**config.mk**
```make
export PLATFORM = ihp-sg13g2
export DESIGN_NAME = risc16_uart_tx_mmio
export DESIGN_NICKNAME = d
export VERILOG_FILES = /design/src/rtl/risc16_uart_pkg.sv /design/src/rtl/risc16_uart_tx_mmio_sync_fifo.sv /design/src/rtl/risc16_uart_tx_mmio.sv
export SDC_FILE = /design/constraint.sdc
export NUM_CORES = 1
export LEC_CHECK = 0
export BUFFER_PORTS_ARGS = -buffer_cell sg13g2_buf_2
export CORE_UTILIZATION = 35
export DETAILED_ROUTE_END_ITERATION = 12
export HOLD_SLACK_MARGIN = 0.02
export RECOVER_POWER = 50
export REMOVE_ABC_BUFFERS = 1
export SYNTH_ARGS = -nofsm -noshare
export SYNTH_HDL_FRONTEND = slang
export SYNTH_SLANG_ARGS = --single-unit
```
**constraint.sdc**
```tcl
create_clock -name clk -period 1.9 [get_ports clk]
set_clock_uncertainty 0.15 [all_clocks]
set_input_delay 0.285 -clock clk [delete_from_list [all_inputs] [get_ports clk]]
set_output_delay 0.285 -clock clk [all_outputs]
set_load 0.1 [all_outputs]
```
**src/rtl/risc16_uart_pkg.sv**
```systemverilog
// risc16_uart_pkg: register offsets, STATUS bit layout and TX FSM states for the risc16 UART.
package risc16_uart_pkg;
   localparam logic [1:0] TXDATA_OFS  = 2'd0;
   localparam logic [1:0] STATUS_OFS  = 2'd1;
   localparam logic [1:0] BAUDDIV_OFS = 2'd2;
   localparam int ST_BUSY  = 0;
   localparam int ST_FULL  = 1;
   localparam int ST_EMPTY = 2;
   localparam int ST_OVF   = 3;
   typedef enum logic [1:0] {IDLE, START, DATA, STOP} uart_tx_state_t;
endpackage

```
**src/rtl/risc16_uart_tx_mmio_sync_fifo.sv**
```systemverilog
// sync_fifo: power-of-two FIFO; a push while full is accepted only when a pop happens in the same cycle.
module sync_fifo #(
   parameter int WIDTH = 8,
   parameter int DEPTH = 8
) (
   input  logic                       clk,
   input  logic                       rst,
   input  logic                       push,
   input  logic                       pop,
   input  logic [WIDTH-1:0]           din,
   output logic [WIDTH-1:0]           dout,
   output logic [$clog2(DEPTH):0]     count,
   output logic                       full,
   output logic                       empty
);
   localparam int AW = $clog2(DEPTH);
   localparam int CW = AW + 1;
   logic [WIDTH-1:0] mem [DEPTH];
   logic [AW-1:0] wp, rp;
   logic do_push, do_pop;
   assign full    = count == CW'(DEPTH);
   assign empty   = count == '0;
   assign do_pop  = pop && !empty;
   assign do_push = push && (!full || do_pop);
   assign dout    = mem[rp];
   always_ff @(posedge clk or negedge rst)
      if (!rst) begin
         wp    <= '0;
         rp    <= '0;
         count <= '0;
      end else begin
         if (do_push) wp <= wp + AW'(1);
         if (do_pop) rp <= rp + AW'(1);
         count <= count + CW'(do_push) - CW'(do_pop);
      end
   always_ff @(posedge clk)
      if (do_push) mem[wp] <= din;
endmodule

```
**src/rtl/risc16_uart_tx_mmio.sv**
```systemverilog
// risc16_uart_tx_mmio: memory-mapped 8N1 UART transmitter on the risc16f data port.
// Combinational read path so loads complete in the cycle daddr/doe are presented.
module risc16_uart_tx_mmio
   import risc16_uart_pkg::*;
#(
   parameter logic [15:0] BASE        = 16'hFF00,
   parameter int          DEPTH       = 8,
   parameter logic [15:0] DEFAULT_DIV = 16'd433
) (
   input  logic        clk,
   input  logic        rst,
   input  logic [15:0] addr,
   input  logic [15:0] din,
   input  logic        oe,
   input  logic        we,
   output logic [15:0] dout,
   output logic        sel,
   output logic        txd,
   output logic        irq
);
   localparam int CW = $clog2(DEPTH) + 1;
   uart_tx_state_t state;
   logic [1:0] ofs;
   logic wr, push, pop, full, empty, ovf, bit_end;
   logic [7:0] f_dout, shift;
   logic [CW-1:0] f_count;
   logic [15:0] baud_div, cur_div, bit_cnt, status;
   logic [2:0] bit_idx;
   assign ofs     = addr[2:1];
   assign sel     = addr[15:3] == BASE[15:3] && ofs != 2'b11;
   assign wr      = we && sel;
   assign push    = wr && ofs == TXDATA_OFS;
   assign bit_end = bit_cnt == cur_div;
   assign pop     = !empty && (state == IDLE || (state == STOP && bit_end));
   assign irq     = empty && state == IDLE;
   always_comb begin
      status           = '0;
      status[ST_BUSY]  = state != IDLE;
      status[ST_FULL]  = full;
      status[ST_EMPTY] = empty;
      status[ST_OVF]   = ovf;
      status[15:8]     = 8'(f_count);
   end
   assign dout = !(sel && oe) ? 16'h0 :
                 ofs == STATUS_OFS  ? status :
                 ofs == BAUDDIV_OFS ? baud_div : 16'h0;
   sync_fifo #(.WIDTH(8), .DEPTH(DEPTH)) u_fifo (
      .clk(clk), .rst(rst), .push(push), .pop(pop), .din(din[7:0]),
      .dout(f_dout), .count(f_count), .full(full), .empty(empty)
   );
   // Overflow set takes priority over a simultaneous clear.
   always_ff @(posedge clk or negedge rst)
      if (!rst) begin
         ovf      <= 1'b0;
         baud_div <= DEFAULT_DIV;
      end else begin
         if (push && full && !pop) ovf <= 1'b1;
         else if (wr && ofs == STATUS_OFS && din[ST_OVF]) ovf <= 1'b0;
         if (wr && ofs == BAUDDIV_OFS) baud_div <= din;
      end
   // cur_div latches baud_div at each bit boundary so divisor writes never stretch the current bit.
   always_ff @(posedge clk or negedge rst)
      if (!rst) begin
         state   <= IDLE;
         txd     <= 1'b1;
         shift   <= '0;
         bit_cnt <= '0;
         cur_div <= '0;
         bit_idx <= '0;
      end else if (state == IDLE) begin
         if (!empty) begin
            shift   <= f_dout;
            txd     <= 1'b0;
            state   <= START;
            bit_cnt <= '0;
            cur_div <= baud_div;
         end
      end else if (!bit_end) begin
         bit_cnt <= bit_cnt + 16'd1;
      end else begin
         bit_cnt <= '0;
         cur_div <= baud_div;
         case (state)
            START: begin
               txd     <= shift[0];
               bit_idx <= '0;
               state   <= DATA;
            end
            DATA:
               if (bit_idx == 3'd7) begin
                  txd   <= 1'b1;
                  state <= STOP;
               end else begin
                  shift   <= shift >> 1;
                  txd     <= shift[1];
                  bit_idx <= bit_idx + 3'd1;
               end
            STOP:
               if (!empty) begin
                  shift <= f_dout;
                  txd   <= 1'b0;
                  state <= START;
               end else begin
                  state <= IDLE;
               end
            default: state <= IDLE;
         endcase
      end
endmodule
```
# Word level (Yosys, flattened, before mapping)
# Memories as Yosys holds them, arrays and structs flattened.
# Index checks and enable logic that the tools add are counted.
[word_totals]
ff_bits = 73
latchBits = 0
mem_bits_rw = 64
mem_bits_ro = 0
inputBits = 36
output_inout_bits = 19
word_cells = 97
memories = 1
[op_classes]
add_sub_neg = 6
multipliers = 0
div = 0
order_cmp = 0
n_eq_ne = 14
shift = 0
muxes = 31
bitwise_logic = 1
reduce_logical = 33
[mem_list]
columns = ["name", "words", "word_bits", "rd", "rd_ports_with_merged_regs", "write_ports", "line", "text"]
rows = [
  ["u_fifo.mem", 8, 8, 1, 0, 1, "risc16_uart_tx_mmio_sync_fifo.sv:18", "logic [WIDTH-1:0] mem [DEPTH];"],
]
[ops]
columns = ["cell", "n"]
rows = [
  ["$mux W16", 9],
  ["$mux W8", 4],
  ["$add A16 B1 Y16 const B", 1],
  ["$eq A16 B16 Y1", 1],
  ["$pmux W8 S2", 1],
  ["$logic_and A1 B1 Y1", 14],
  ["$eq A13 B13 Y1 const B", 1],
  ["$add A3 B1 Y3 const B", 3],
  ["$mux W1", 9],
  ["$mux W2", 4],
  ["$reduce_bool A2 Y1", 4],
  ["$eq A2 B2 Y1 const B", 3],
  ["$ne A2 B2 Y1 const B", 3],
  ["$ne A3 B3 Y1 const B", 2],
  ["$pmux W2 S3", 1],
  ["$pmux W3 S2", 1],
  ["$reduce_and A3 Y1", 2],
  ["$add A4 B1 Y4", 1],
  ["$eq A2 B1 Y1 const B", 2],
  ["$eq A4 B4 Y1 const B", 1],
  ["$logic_not A2 Y1", 2],
  ["$logic_not A4 Y1", 1],
  ["$reduce_and A2 Y1", 2],
  ["$reduce_and A4 Y1", 1],
  ["other kinds (9)", 12],
]

# Depth between registers and ports, before layout
# Gate-level depths: netlist of run 1.
[depth]
depth_word = 9
mapped_depth = 9
mapped_depth_nobuf = 6

# Modules after synthesis
# From an unflattened synthesis of run 1, not the netlist that was laid out.
[unflattened]
cells_unflattened = 568
area_unflattened_um2 = 12393.7
[modules_own_cells]
columns = ["module", "n_inst", "cells_per_inst", "area_each_um2", "seq_area_each_um2"]
rows = [
  ["sync_fifo", 1, 227, 6297.6, 3625.2],
  ["risc16_uart_tx_mmio", 1, 341, 6096.1, 3086.3],
]

# Worst setup path before layout of run 1
# Ideal clock, no wire load.
[synth_timing]
path_type = "input to output"
startpoint = "input port addr[6]"
endpoint = "output port dout[0]"
arrival_ns = 2.608
t_required_ns = 1.465
setup_slack_ns = -1.143
cell_stages = 5
n_path_buf = 0
path_cell_list = "nand2b_1 or3_1 nor3_1 nand2_2 nor2_1"
[synth_via]
elab_chain_len = 4
[synth_rtl]
columns = ["element", "line", "text"]
rows = [
  ["start: declaration", "risc16_uart_tx_mmio.sv:12", "input logic [15:0] addr,"],
  ["$eq A13 B13 Y1", "risc16_uart_tx_mmio.sv:30", "assign sel = addr[15:3] == BASE[15:3] && ofs != 2'b11;"],
  ["$logic_and A1 B1 Y1", "risc16_uart_tx_mmio.sv:30", ""],
  ["named net sel", "risc16_uart_tx_mmio.sv:17", "output logic sel,"],
  ["$logic_and A1 B1 Y1", "risc16_uart_tx_mmio.sv:44", "assign dout = !(sel && oe) ? 16'h0 :"],
  ["$mux W16", "risc16_uart_tx_mmio.sv:44", ""],
  ["end: declaration", "risc16_uart_tx_mmio.sv:16", "output logic [15:0] dout,"],
]
# The timed path passes the listed nets, and every way through them passes these cells.

# Worst setup path in the final report of run 1
[layout_timing]
startpoint = "input port addr[2]"
endpoint = "output port dout[6]"
[layout_via]
elab_chain_len = 4
elab_cells_between_ends = 8
classes_between = "3 x eq/ne; 3 x mux; 2 x reduce/logical"
[layout_rtl]
columns = ["element", "line"]
rows = [
  ["$eq A2 B2 Y1 or $ne A2 B2 Y1 (tied branches)", "risc16_uart_tx_mmio.sv:46, risc16_uart_tx_mmio.sv:30"],
  ["$mux W16 or $logic_and A1 B1 Y1 (tied branches)", "risc16_uart_tx_mmio.sv:46, risc16_uart_tx_mmio.sv:30"],
  ["$mux W16 or $logic_and A1 B1 Y1 (tied branches)", "risc16_uart_tx_mmio.sv:45, risc16_uart_tx_mmio.sv:44"],
  ["$mux W16 *", "risc16_uart_tx_mmio.sv:44"],
]
# Every way passes the cells marked *; elsewhere a longest branch is shown, timed or not.

==> results of run 1 <==
## area by class of cell
cell class | count | area (um^2)
Sequential cell | 137 | 6711
Timing Repair Buffer | 148 | 2081
Clock inverter | 9 | 48.99
Inverter | 15 | 81.65
Tie cell | 64 | 464.5
Fill cell | 1954 | 18780
Multi-Input combinational cell | 378 | 5178
Clock buffer | 49 | 1504
## per-stage QoR
step           setup WS (ns)  std cells  utilization, %  hold slack [ns]
4_1_cts             0.007210        797           46.02           0.1338
2_1_floorplan         -1.143        594               -           0.1127
3_3_place_gp         0.02945        721           40.71           0.1240
3_5_place_dp        0.005274        721           40.71           0.1270
6_report             0.09030        800           46.11           0.1321
5_1_grt            0.0005294        800           46.11           0.1518
## kinds of logic after synthesis
family | Yosys count | share of synthesized area (%)
AOI/OAI and AO/OA | 62 | 5.067
xor gates and xnor gates | 41 | 4.767
buffers and inverters | 58 | 4.825
DFF | 137 | 53.76
muxes | 112 | 18.84
other | 1 | 0.05813
and+or+nand+nor | 163 | 12.69
## worst min-delay path: stages, from the launching register on
cell      delay, ns
dfrbpq_1       0.17
nand2_1        0.04
o21ai_1        0.04
## metal layers
metal,vias to the layer above,share of wire [%],GRT usage [%]
Metal3,45,44,9.955
Metal5,-,0,0
Metal1,2535,-,-
Metal4,0,1.1,0
Metal2,2153,55,15.08
## layout by cell type, fill, tap and decap left out, drive strengths merged, types with 8 or more instances in the layout
cell type	instances
a21oi	14
a22oi	18
and2	9
buf	180
dfrbpq	137
dlygate4sd3	17
inv	24
mux2	96
mux4	16
nand2	36
nand3	11
nor2	42
nor3	14
nor4	14
o21ai	24
or2	8
tiehi	64
xnor2	13
xor2	28
## timing repair
action,in CTS,in global routing
resized for setup,2,7
hold buffers,17,0
hold endpoints to repair,17,0
setup buffers,1,3
endpoints found under the setup margin,2,18
pin swaps,0,2
## power breakdown
part / switching (mW) / total, mW / internal (mW)
registers: 0.000265 / 3.87 / 3.87
logic: 0.0712 / 0.122 / 0.0502
clock network: 1.05 / 3.56 / 2.51
total: 1.12 / 7.55 / 6.43
## state kept, by name, indices dropped and copies added, names as in the netlist
name	flops
u_fifo.mem	64
shift	8
u_fifo.count	4
txd	1
u_fifo.rp	3
ovf	1
bit_idx	3
bit_cnt	16
state	2
cur_div	16
u_fifo.wp	3
baud_div	16
## worst min path at each step
stage / from / endpoint / slack (ns) / depth (start not counted)
global placement: shift[3]$_DFFE_PN0P_ / shift[3]$_DFFE_PN0P_ / 0.12 / 2
floorplan: shift[0]$_DFFE_PN0P_ / shift[0]$_DFFE_PN0P_ / 0.11 / 2
global route: shift[2]$_DFFE_PN0P_ / shift[2]$_DFFE_PN0P_ / 0.15 / 2
CTS: shift[2]$_DFFE_PN0P_ / shift[2]$_DFFE_PN0P_ / 0.13 / 2
detailed placement: shift[2]$_DFFE_PN0P_ / shift[2]$_DFFE_PN0P_ / 0.13 / 2
finish: shift[2]$_DFFE_PN0P_ / shift[2]$_DFFE_PN0P_ / 0.13 / 2
==> qor.csv, run 1 <==
metric;value;unit
worst setup path endpoint;dout[6];
Syn-to-layout area delta;28.72;%
top-count cell post-synth;dfrbpq_1;
final setup TNS;0;ns
TritonCTS Sinks;137;
R2R Setup Slk;0.13;ns
Power, Total;7.551;mW
delay-heaviest family, CP;simple AND/OR/NAND/NOR gates;
nets;829;
GRT Util Overall;6.128;%
gpl congestion;0.4714;
largest net degree at the start of global routing;17;
post-synth cell types;37;
via/cell ratio;5.916;
slowest stage cell, crit path;or3_1;
CTS tree;built;
worst relative slew slack;78.94;%
vias in the first global route;5194;
root buf cell;buf_8;
initial antenna violation count;0;
Ports;55;
worst hold path class;flip-flop to flip-flop;
failing checks;fanout limit;
first-pass GRT wire length;35340;um
Metal2 Wirelength;12530;um
CTS HTree Levels;5;
Static Leak;1306;nW
diode count;0;
Final Max Slew Viols;0;
HPWL Detailed;16760;um
max-fanout violation count;1;
Worst R2R End;u_fifo.mem[3][6]$_DFFE_PP_;
critical path required time;1.46;ns
Worst VDD drop;5.198;mV
synth cell count leaders;dfrbpq_1, mux2_1, nor2_1;
Clock Path Buffers;3;
Metal4 routed WL;251;um
clock-pin slew on the worst setup and hold paths;0.02;ns
# setup viols final;0;
core area;34850;um^2
cell row count;49;
routed vias;4733;
Antenna Nets Post-Route;0;
fin area;16070;um^2
1st-pass router iterations;4;
slowest cell delay on critical path;0.20;ns
FF+latch count, synth;137;
Critical Path AT;1.37;ns
DR WL/cell;28.44;um
Worst-Margin Slew;0.5281;ns
die area;50120;um^2
Post-DP Area;14190;um^2
Pwr Density;469.9;nW/um^2
die height;223.9;um
Most used DFF post-synth;dfrbpq_1;
post-synthesis cell area;12480;um^2
max-cap viol count;0;
PortBufs;53;
die extent in x;223.9;um
Metal3 routed WL;9966;um
residual overflow from global routing;0;
Initial DRC Count;195;
Worst path depth;10;
Initial Util;35.82;%
CP Class;input pin to output port;
Taps Inserted;0;
outcome;finished, violations left;
Max Clk Rate;0.5526;GHz
share of cells above drive strength 1;18.25;%
cells after synthesis;574;
WL final;22750;um
CP Buf/Inv Count;4;
crit-path cells;buf_2, and2_1, or3_1, nor3_2, buf_2, nand2_2, nor2b_1, buf_2, and2_2, buf_16;
crit-path max FO;5;
part of the cycle the worst path needs;95.25;%
CTS Buf Count;49;
Yosys warning count;1;
worst-case reg-to-reg path depth;8;
RSZ-0062 raised after global routing;false;
Critical Path Most Common Cell;buf_2;
Worst-Skew Late Latency;0.37;ns
Final Hold Vio Count;0;
sequential-to-total area share from yosys stat;53.76;%
Critical Path Source Type;input pin;
syn_area_per_cell;21.75;um^2
top cell type's share of synthesized area;53.76;%
ranking of synthesized cells by area;dfrbpq_1, mux2_1, mux4_1;
Final Critical Period;1.810;ns
CP endpoint kind;output port;
worst r2r src;bit_cnt[11]$_DFFE_PN0P_;
cell taking the most area after synthesis;dfrbpq_1;
# DRC;0;
CP startpoint;addr[2];
Power figures use the tool's default switching activity.
==> run 2: changes to the inputs <==
--- a/config.mk
+++ b/config.mk
@@ -6,9 +6,12 @@
 export NUM_CORES = 1
 export LEC_CHECK = 0
 export BUFFER_PORTS_ARGS = -buffer_cell sg13g2_buf_2
+export CELL_PAD_IN_SITES_DETAIL_PLACEMENT = 0
+export CELL_PAD_IN_SITES_GLOBAL_PLACEMENT = 1
 export CORE_UTILIZATION = 35
 export DETAILED_ROUTE_END_ITERATION = 12
 export HOLD_SLACK_MARGIN = 0.02
+export PLACE_DENSITY_LB_ADDON = 0.1
 export RECOVER_POWER = 50
 export REMOVE_ABC_BUFFERS = 1
 export SYNTH_ARGS = -nofsm -noshare
==> qor.csv, run 2 (same netlist as run 1, synthesis figures left out) <==
metric;value;unit;change
worst hold path class;input pin to flip-flop;;was flip-flop to flip-flop
Final Max Slew Viols;0;;unchanged
RSZ-0062 raised after global routing;true;;was false
CTS Buf Count;49;;unchanged
failing checks;fanout limit;;unchanged
# setup viols final;0;;unchanged
max FFs per register;64;;unchanged
utilization after layout;46.14;%;was 46.11%
CP endpoint kind;output port;;unchanged
vias in the first global route;5178;;was 5194
Worst VDD drop;4.698;mV;was 5.198 mV
routed vias;4716;;was 4733
gpl congestion;0.4806;;was 0.4714
fin area;16080;um^2;was 16070 um^2
FF/Latch Area;6711;um^2;unchanged
Critical Path Source Type;input pin;;unchanged
number of fill cells;2010;;was 1954
max-fanout violation count;1;;unchanged
1st-pass router iterations;4;;unchanged
WL final;24000;um;was 22750 um
first-pass GRT wire length;36900;um;was 35340 um
outcome;finished, violations left;;unchanged
die height;223.9;um;unchanged
Metal2 Wirelength;13490;um;was 12530 um
Initial Util;35.82;%;unchanged
DR WL/cell;30.11;um;was 28.44 um
die extent in x;223.9;um;unchanged
# DRC;0;;unchanged
Pwr Density;469.3;nW/um^2;was 469.9 nW/um^2
R2R Setup Slk;0.11;ns;was 0.13 ns
Min Hold Slack;0.03191;ns;was 0.1321 ns
Syn-to-layout area delta;28.80;%;was 28.72%
Worst-Skew Late Latency;0.37;ns;about the same
clock-pin slew on the worst setup and hold paths;0.03;ns;was 0.02 ns
worst relative slew slack;82.71;%;was 78.94%
part of the cycle the worst path needs;97.18;%;was 95.25%
area of the multi-input gates;5202;um^2;was 5178 um^2
TritonCTS Sinks;137;;unchanged
largest reg by FF count;u_fifo.mem;;unchanged
Metal4 routed WL;97;um;was 251 um
Worst-Margin Slew;0.4335;ns;was 0.5281 ns
diode count;0;;unchanged
Critical Path AT;1.41;ns;was 1.37 ns
critical path required time;1.46;ns;about the same
Taps Inserted;0;;unchanged
nets;826;;was 829
most frequent cells in the layout;dfrbpq_1, mux2_1, tiehi;;unchanged
Antenna Nets Post-Route;0;;unchanged
CP Class;input pin to output port;;unchanged
share of cells above drive strength 1;18.82;%;was 18.25%
CTS tree;built;;unchanged
Ports;55;;unchanged
core area;34850;um^2;unchanged
Max Clk Rate;0.5416;GHz;was 0.5526 GHz
Clock Path Buffers;3;;unchanged
residual overflow from global routing;0;;unchanged
largest net degree at the start of global routing;17;;unchanged
CTS HTree Levels;5;;unchanged
cell row count;49;;unchanged
most common cell after layout, fill and taps aside;dfrbpq_1;;unchanged
die area;50120;um^2;unchanged
root buf cell;buf_8;;unchanged
Final Critical Period;1.846;ns;was 1.810 ns
max-cap viol count;0;;unchanged
Post-DP Area;14280;um^2;was 14190 um^2
Metal3 routed WL;10410;um;was 9966 um
initial antenna violation count;0;;unchanged
PortBufs;53;;unchanged
Final Hold Vio Count;0;;unchanged
crit-path max FO;8;;was 5
Static Leak;1293;nW;was 1306 nW
Initial DRC Count;168;;was 195
GRT Util Overall;6.450;%;was 6.128%
HPWL Detailed;17660;um;was 16760 um
via/cell ratio;5.917;;was 5.916
-- run 2: routing by layer --
| layer | global-route usage, % | up-vias | part of all wire, % |
|---|---|---|---|
| Metal1 | - | 2532 | - |
| Metal2 | 16.05 | 2156 | 56 |
| Metal3 | 10.34 | 28 | 43 |
| Metal4 | 0 | 0 | 0.40 |
| Metal5 | 0 | - | 0 |
-- run 2: worst max-delay path: stages --
cell	delay (ns)
buf_2	0.08
and2_1	0.08
or3_1	0.19
nor3_2	0.13
buf_1	0.12
nand2_2	0.06
buf_2	0.14
nor2_1	0.18
buf_16	0.14
-- run 2: final cells by class --
class	count	share of cell area, %
clock buffer	49	9.354
clock inverter	9	0.3046
inverter	15	0.5077
multi-input combinational	378	32.35
sequential	137	41.74
tie	64	2.888
timing repair buffer	145	12.86
-- run 2: timing repair --
action                     CTS  global route
pin swaps                    0             2
hold endpoints to repair    20             0
setup endpoints to repair   14            30
hold buffers                16             0
gates resized for setup      5             5
setup buffers                0             1
-- run 2: worst paths after layout --
| path | startpoint | end | depth (start not counted) |
|---|---|---|---|
| worst max-delay path | addr[2] | dout[11] | 9 |
| worst min-delay path | din[3] | u_fifo.mem[6][3]$_DFFE_PP_ | 2 |
| worst max register to register | bit_cnt[6]$_DFFE_PN0P_ | cur_div[11]$_DFFE_PN0P_ | 6 |
| worst min register to register | shift[2]$_DFFE_PN0P_ | shift[2]$_DFFE_PN0P_ | 2 |
| max in group asynchronous | rst | bit_idx[1]$_DFFE_PN0P_ | 4 |
| min in group asynchronous | rst | baud_div[12]$_DFFE_PN0P_ | 2 |
-- run 2: stage by stage --
| step | power, mW | setup TNS, ns | cells | setup WS, ns |
|---|---|---|---|---|
| finish | 7.547 | 0 | 797 | 0.05365 |
| global route | 7.749 | -0.05365 | 797 | -0.01668 |
| CTS | 7.587 | 0 | 796 | 0.02481 |
| detailed placement | 3.998 | -0.3565 | 722 | -0.04874 |
| global placement | 3.997 | -0.02929 | 722 | -0.007154 |
| floorplan | 3.925 | -29.98 | 594 | -1.143 |
-- run 2: report_power, final --
group	switching [mW]	internal (mW)
clock	1.05	2.51
sequential	0.000242	3.87
combinational	0.0702	0.0504
==> run 3: changes to the inputs <==
--- a/config.mk
+++ b/config.mk
@@ -5,6 +5,7 @@
 export SDC_FILE = /design/constraint.sdc
 export NUM_CORES = 1
 export LEC_CHECK = 0
+export ABC_AREA = 1
 export BUFFER_PORTS_ARGS = -buffer_cell sg13g2_buf_2
 export CELL_PAD_IN_SITES_DETAIL_PLACEMENT = 0
 export CELL_PAD_IN_SITES_GLOBAL_PLACEMENT = 1
==> qor.csv, run 3 <==
metric;value;unit;change
outcome;finished, violations left;;unchanged
failing checks;fanout limit;;unchanged
diode count;0;;unchanged
Final Max Slew Viols;0;;unchanged
FF+latch count, synth;137;;unchanged
part of the cycle the worst path needs;94.11;%;was 97.18%
root buf cell;buf_8;;unchanged
die area;49710;um^2;was 50120 um^2
CP Class;flip-flop to flip-flop;;was input pin to output port
Worst VDD drop;6.021;mV;was 4.698 mV
critical path required time;1.98;ns;was 1.46 ns
max FFs per register;64;;unchanged
most common cell after layout, fill and taps aside;dfrbpq_1;;unchanged
Final Critical Period;1.788;ns;was 1.846 ns
Worst-Skew Late Latency;0.37;ns;about the same
die extent in x;223.0;um;was 223.9 um
worst-case reg-to-reg path depth;14;;was 6
cells after synthesis;770;;was 574
residual overflow from global routing;0;;unchanged
end of the worst hold path;ovf$_DFFE_PN0P_;;was u_fifo.mem[6][3]$_DFFE_PP_
largest net degree at the start of global routing;17;;unchanged
Max Clk Rate;0.5593;GHz;was 0.5416 GHz
worst r2r src;bit_cnt[3]$_DFFE_PN0P_;;was bit_cnt[6]$_DFFE_PN0P_
Worst-Margin Slew;0.4242;ns;was 0.4335 ns
Taps Inserted;0;;unchanged
Yosys warning count;1;;unchanged
via/cell ratio;5.527;;was 5.917
final setup margin;0.1120;ns;was 0.05365 ns
CTS HTree Levels;5;;unchanged
die height;223.0;um;was 223.9 um
cell row count;49;;unchanged
Most used DFF post-synth;dfrbpq_1;;unchanged
1st-pass router iterations;4;;unchanged
Antenna Nets Post-Route;0;;unchanged
Clock Path Buffers;3;;unchanged
nets;1039;;was 826
CTS tree;built;;unchanged
share of cells above drive strength 1;16.53;%;was 18.82%
Ports;55;;unchanged
ranking of synthesized cells by area;dfrbpq_1, nand2_1, o21ai_1;;was dfrbpq_1, mux2_1, mux4_1
Initial DRC Count;202;;was 168
R2R Setup Slk;0.11;ns;about the same
syn_area_per_cell;16.06;um^2;was 21.75 um^2
crit-path cells;xnor2_1, nand2_2, nor2_2, inv_1, nor2_2, nand2_2, nand2_2, nand2_2, nand2_2, nand2_2, nor2b_2, nand3_1, buf_4, o21ai_1;;was buf_2, and2_1, or3_1, nor3_2, buf_1, nand2_2, buf_2, nor2_1, buf_16
slowest cell delay on critical path;0.25;ns;was 0.19 ns
routed vias;5582;;was 4716
Syn-to-layout area delta;28.57;%;was 28.80%
cell count after placement;927;;was 722
largest reg by FF count;u_fifo.mem;;unchanged
crit-path max FO;8;;unchanged
worst hold path class;input pin to flip-flop;;unchanged
clock-pin slew on the worst setup and hold paths;0.03;ns;about the same
Critical Path AT;1.87;ns;was 1.41 ns
post-placement setup slack;-0.03016;ns;was -0.04874 ns
core area;34760;um^2;was 34850 um^2
most frequent cells in the layout;dfrbpq_1, nand2_1, o21ai_1;;was dfrbpq_1, mux2_1, tiehi
top-count cell post-synth;dfrbpq_1;;unchanged
slowest stage cell, crit path;dfrbpq_1;;was or3_1
vias in the first global route;6000;;was 5178
max-fanout violation count;1;;unchanged
CTS Buf Count;49;;unchanged
Pwr Density;472.3;nW/um^2;was 469.3 nW/um^2
post-synthesis cell area;12370;um^2;was 12480 um^2
# DRC;0;;unchanged
PortBufs;53;;unchanged
WL final;24620;um;was 24000 um
DR WL/cell;24.38;um;was 30.11 um
final std cells w/o fill;1010;;was 797
cell taking the most area after synthesis;dfrbpq_1;;unchanged
# setup viols final;0;;unchanged
max-cap viol count;0;;unchanged
Final Hold Vio Count;0;;unchanged
worst relative slew slack;83.08;%;was 82.71%
initial antenna violation count;0;;unchanged
post-synth cell types;32;;was 37
CP endpoint kind;flip-flop;;was output port
GRT Util Overall;6.839;%;was 6.450%
gpl congestion;0.4437;;was 0.4806
Static Leak;1267;nW;was 1293 nW
Initial Util;35.57;%;was 35.82%
TritonCTS Sinks;137;;unchanged
final setup TNS;0;ns;unchanged
Power, Total;7.509;mW;was 7.547 mW
HPWL Detailed;18880;um;was 17660 um
synth cell count leaders;dfrbpq_1, nand2_1, o21ai_1;;was dfrbpq_1, mux2_1, nor2_1
RSZ-0062 raised after global routing;true;;unchanged
min-delay src;we;;was din[3]
top cell type's share of synthesized area;54.28;%;was 53.76%
first-pass GRT wire length;39010;um;was 36900 um
sequential-to-total area share from yosys stat;54.28;%;was 53.76%
Critical Path Most Common Cell;nand2_2;;was buf_2
Critical Path Source Type;flip-flop;;was input pin
Worst R2R End;u_fifo.mem[7][1]$_DFFE_PP_;;was cur_div[11]$_DFFE_PN0P_
Hold Path Depth;4;;was 2
==> run 3: logic make-up (layout without fill, tap and decap cells) <==
group	after synthesis	after routing	share of synthesized area, %
buf+inv	102	279	6.457
compound gates	150	150	11.43
other cells	1	64	0.05870
simple gates	343	343	23.20
flops	137	137	54.28
mux	8	8	1.174
xor+xnor	29	29	3.404
==> run 3: report_power, final <==
| part | switching (mW) | internal, mW |
|---|---|---|
| clock | 1.04 | 2.51 |
| sequential | 0.000163 | 3.84 |
| combinational | 0.0719 | 0.0447 |
| total | 1.12 | 6.39 |
==> run 3: timing repair <==
| action | 4_1_cts | 5_1_grt |
|---|---|---|
| setup endpoints to repair | 2 | 73 |
| hold endpoints to repair | 17 | 0 |
| setup buffers | 2 | 7 |
| hold buffers | 16 | 0 |
| pin swaps | 0 | 8 |
| gates resized for setup | 3 | 25 |
==> run 3: how the worst max path moves through the flow <==
stage	from	to	slack [ns]	cells past startpoint
detailed placement	addr[4]	u_fifo.mem[3][7]$_DFFE_PP_	-0.03	11
floorplan	addr[4]	dout[12]	-0.67	5
finish	bit_cnt[3]$_DFFE_PN0P_	u_fifo.mem[7][1]$_DFFE_PP_	0.11	14
global route	cur_div[0]$_DFFE_PN0P_	u_fifo.mem[3][3]$_DFFE_PP_	-0.05	14
global placement	addr[4]	u_fifo.mem[7][4]$_DFFE_PP_	-0.02	11
CTS	u_fifo.count[2]$_DFF_PN0_	dout[2]	0.01	7
==> run 3: critical path, delay by kind of cell, from the launching register on <==
family	cells	cell delay (ns)
flip-flops	1	0.25
AND/OR/NAND/NOR	10	0.82
AO/OA/AOI/OAI	1	0.10
XOR/XNOR	1	0.13
buffers and inverters	2	0.19
==> run 3: area by class of cell <==
type	instances	area, um^2
fill	2161	18860
sequential	137	6717
multi-input combinational	530	4877
timing repair buffer	154	1907
clock buffer	49	1504
tie	64	464.5
inverter	67	379.2
clock inverter	9	48.99
==> run 3: through the flow <==
| step | instance area, um^2 | util (%) | hold WS (ns) |
|---|---|---|---|
| after floorplan | 12400 | - | 0.1108 |
| after global placement | 13910 | 40.00 | 0.1249 |
| after detailed placement | 13910 | 40.00 | 0.1301 |
| after CTS | 15760 | 45.34 | 0.03010 |
| after global routing | 15900 | 45.73 | 0.03834 |
| final | 15900 | 45.73 | 0.05629 |
==> run 3: layer usage <==
metal	routed length [um]	GRT usage, %	share of wire [%]	vias to the layer above
Metal5	15	0	0.061	-
Metal4	160	0	0.65	7
Metal3	10030	10.38	41	36
Metal2	14410	17.71	59	2489
Metal1	-	-	-	3050
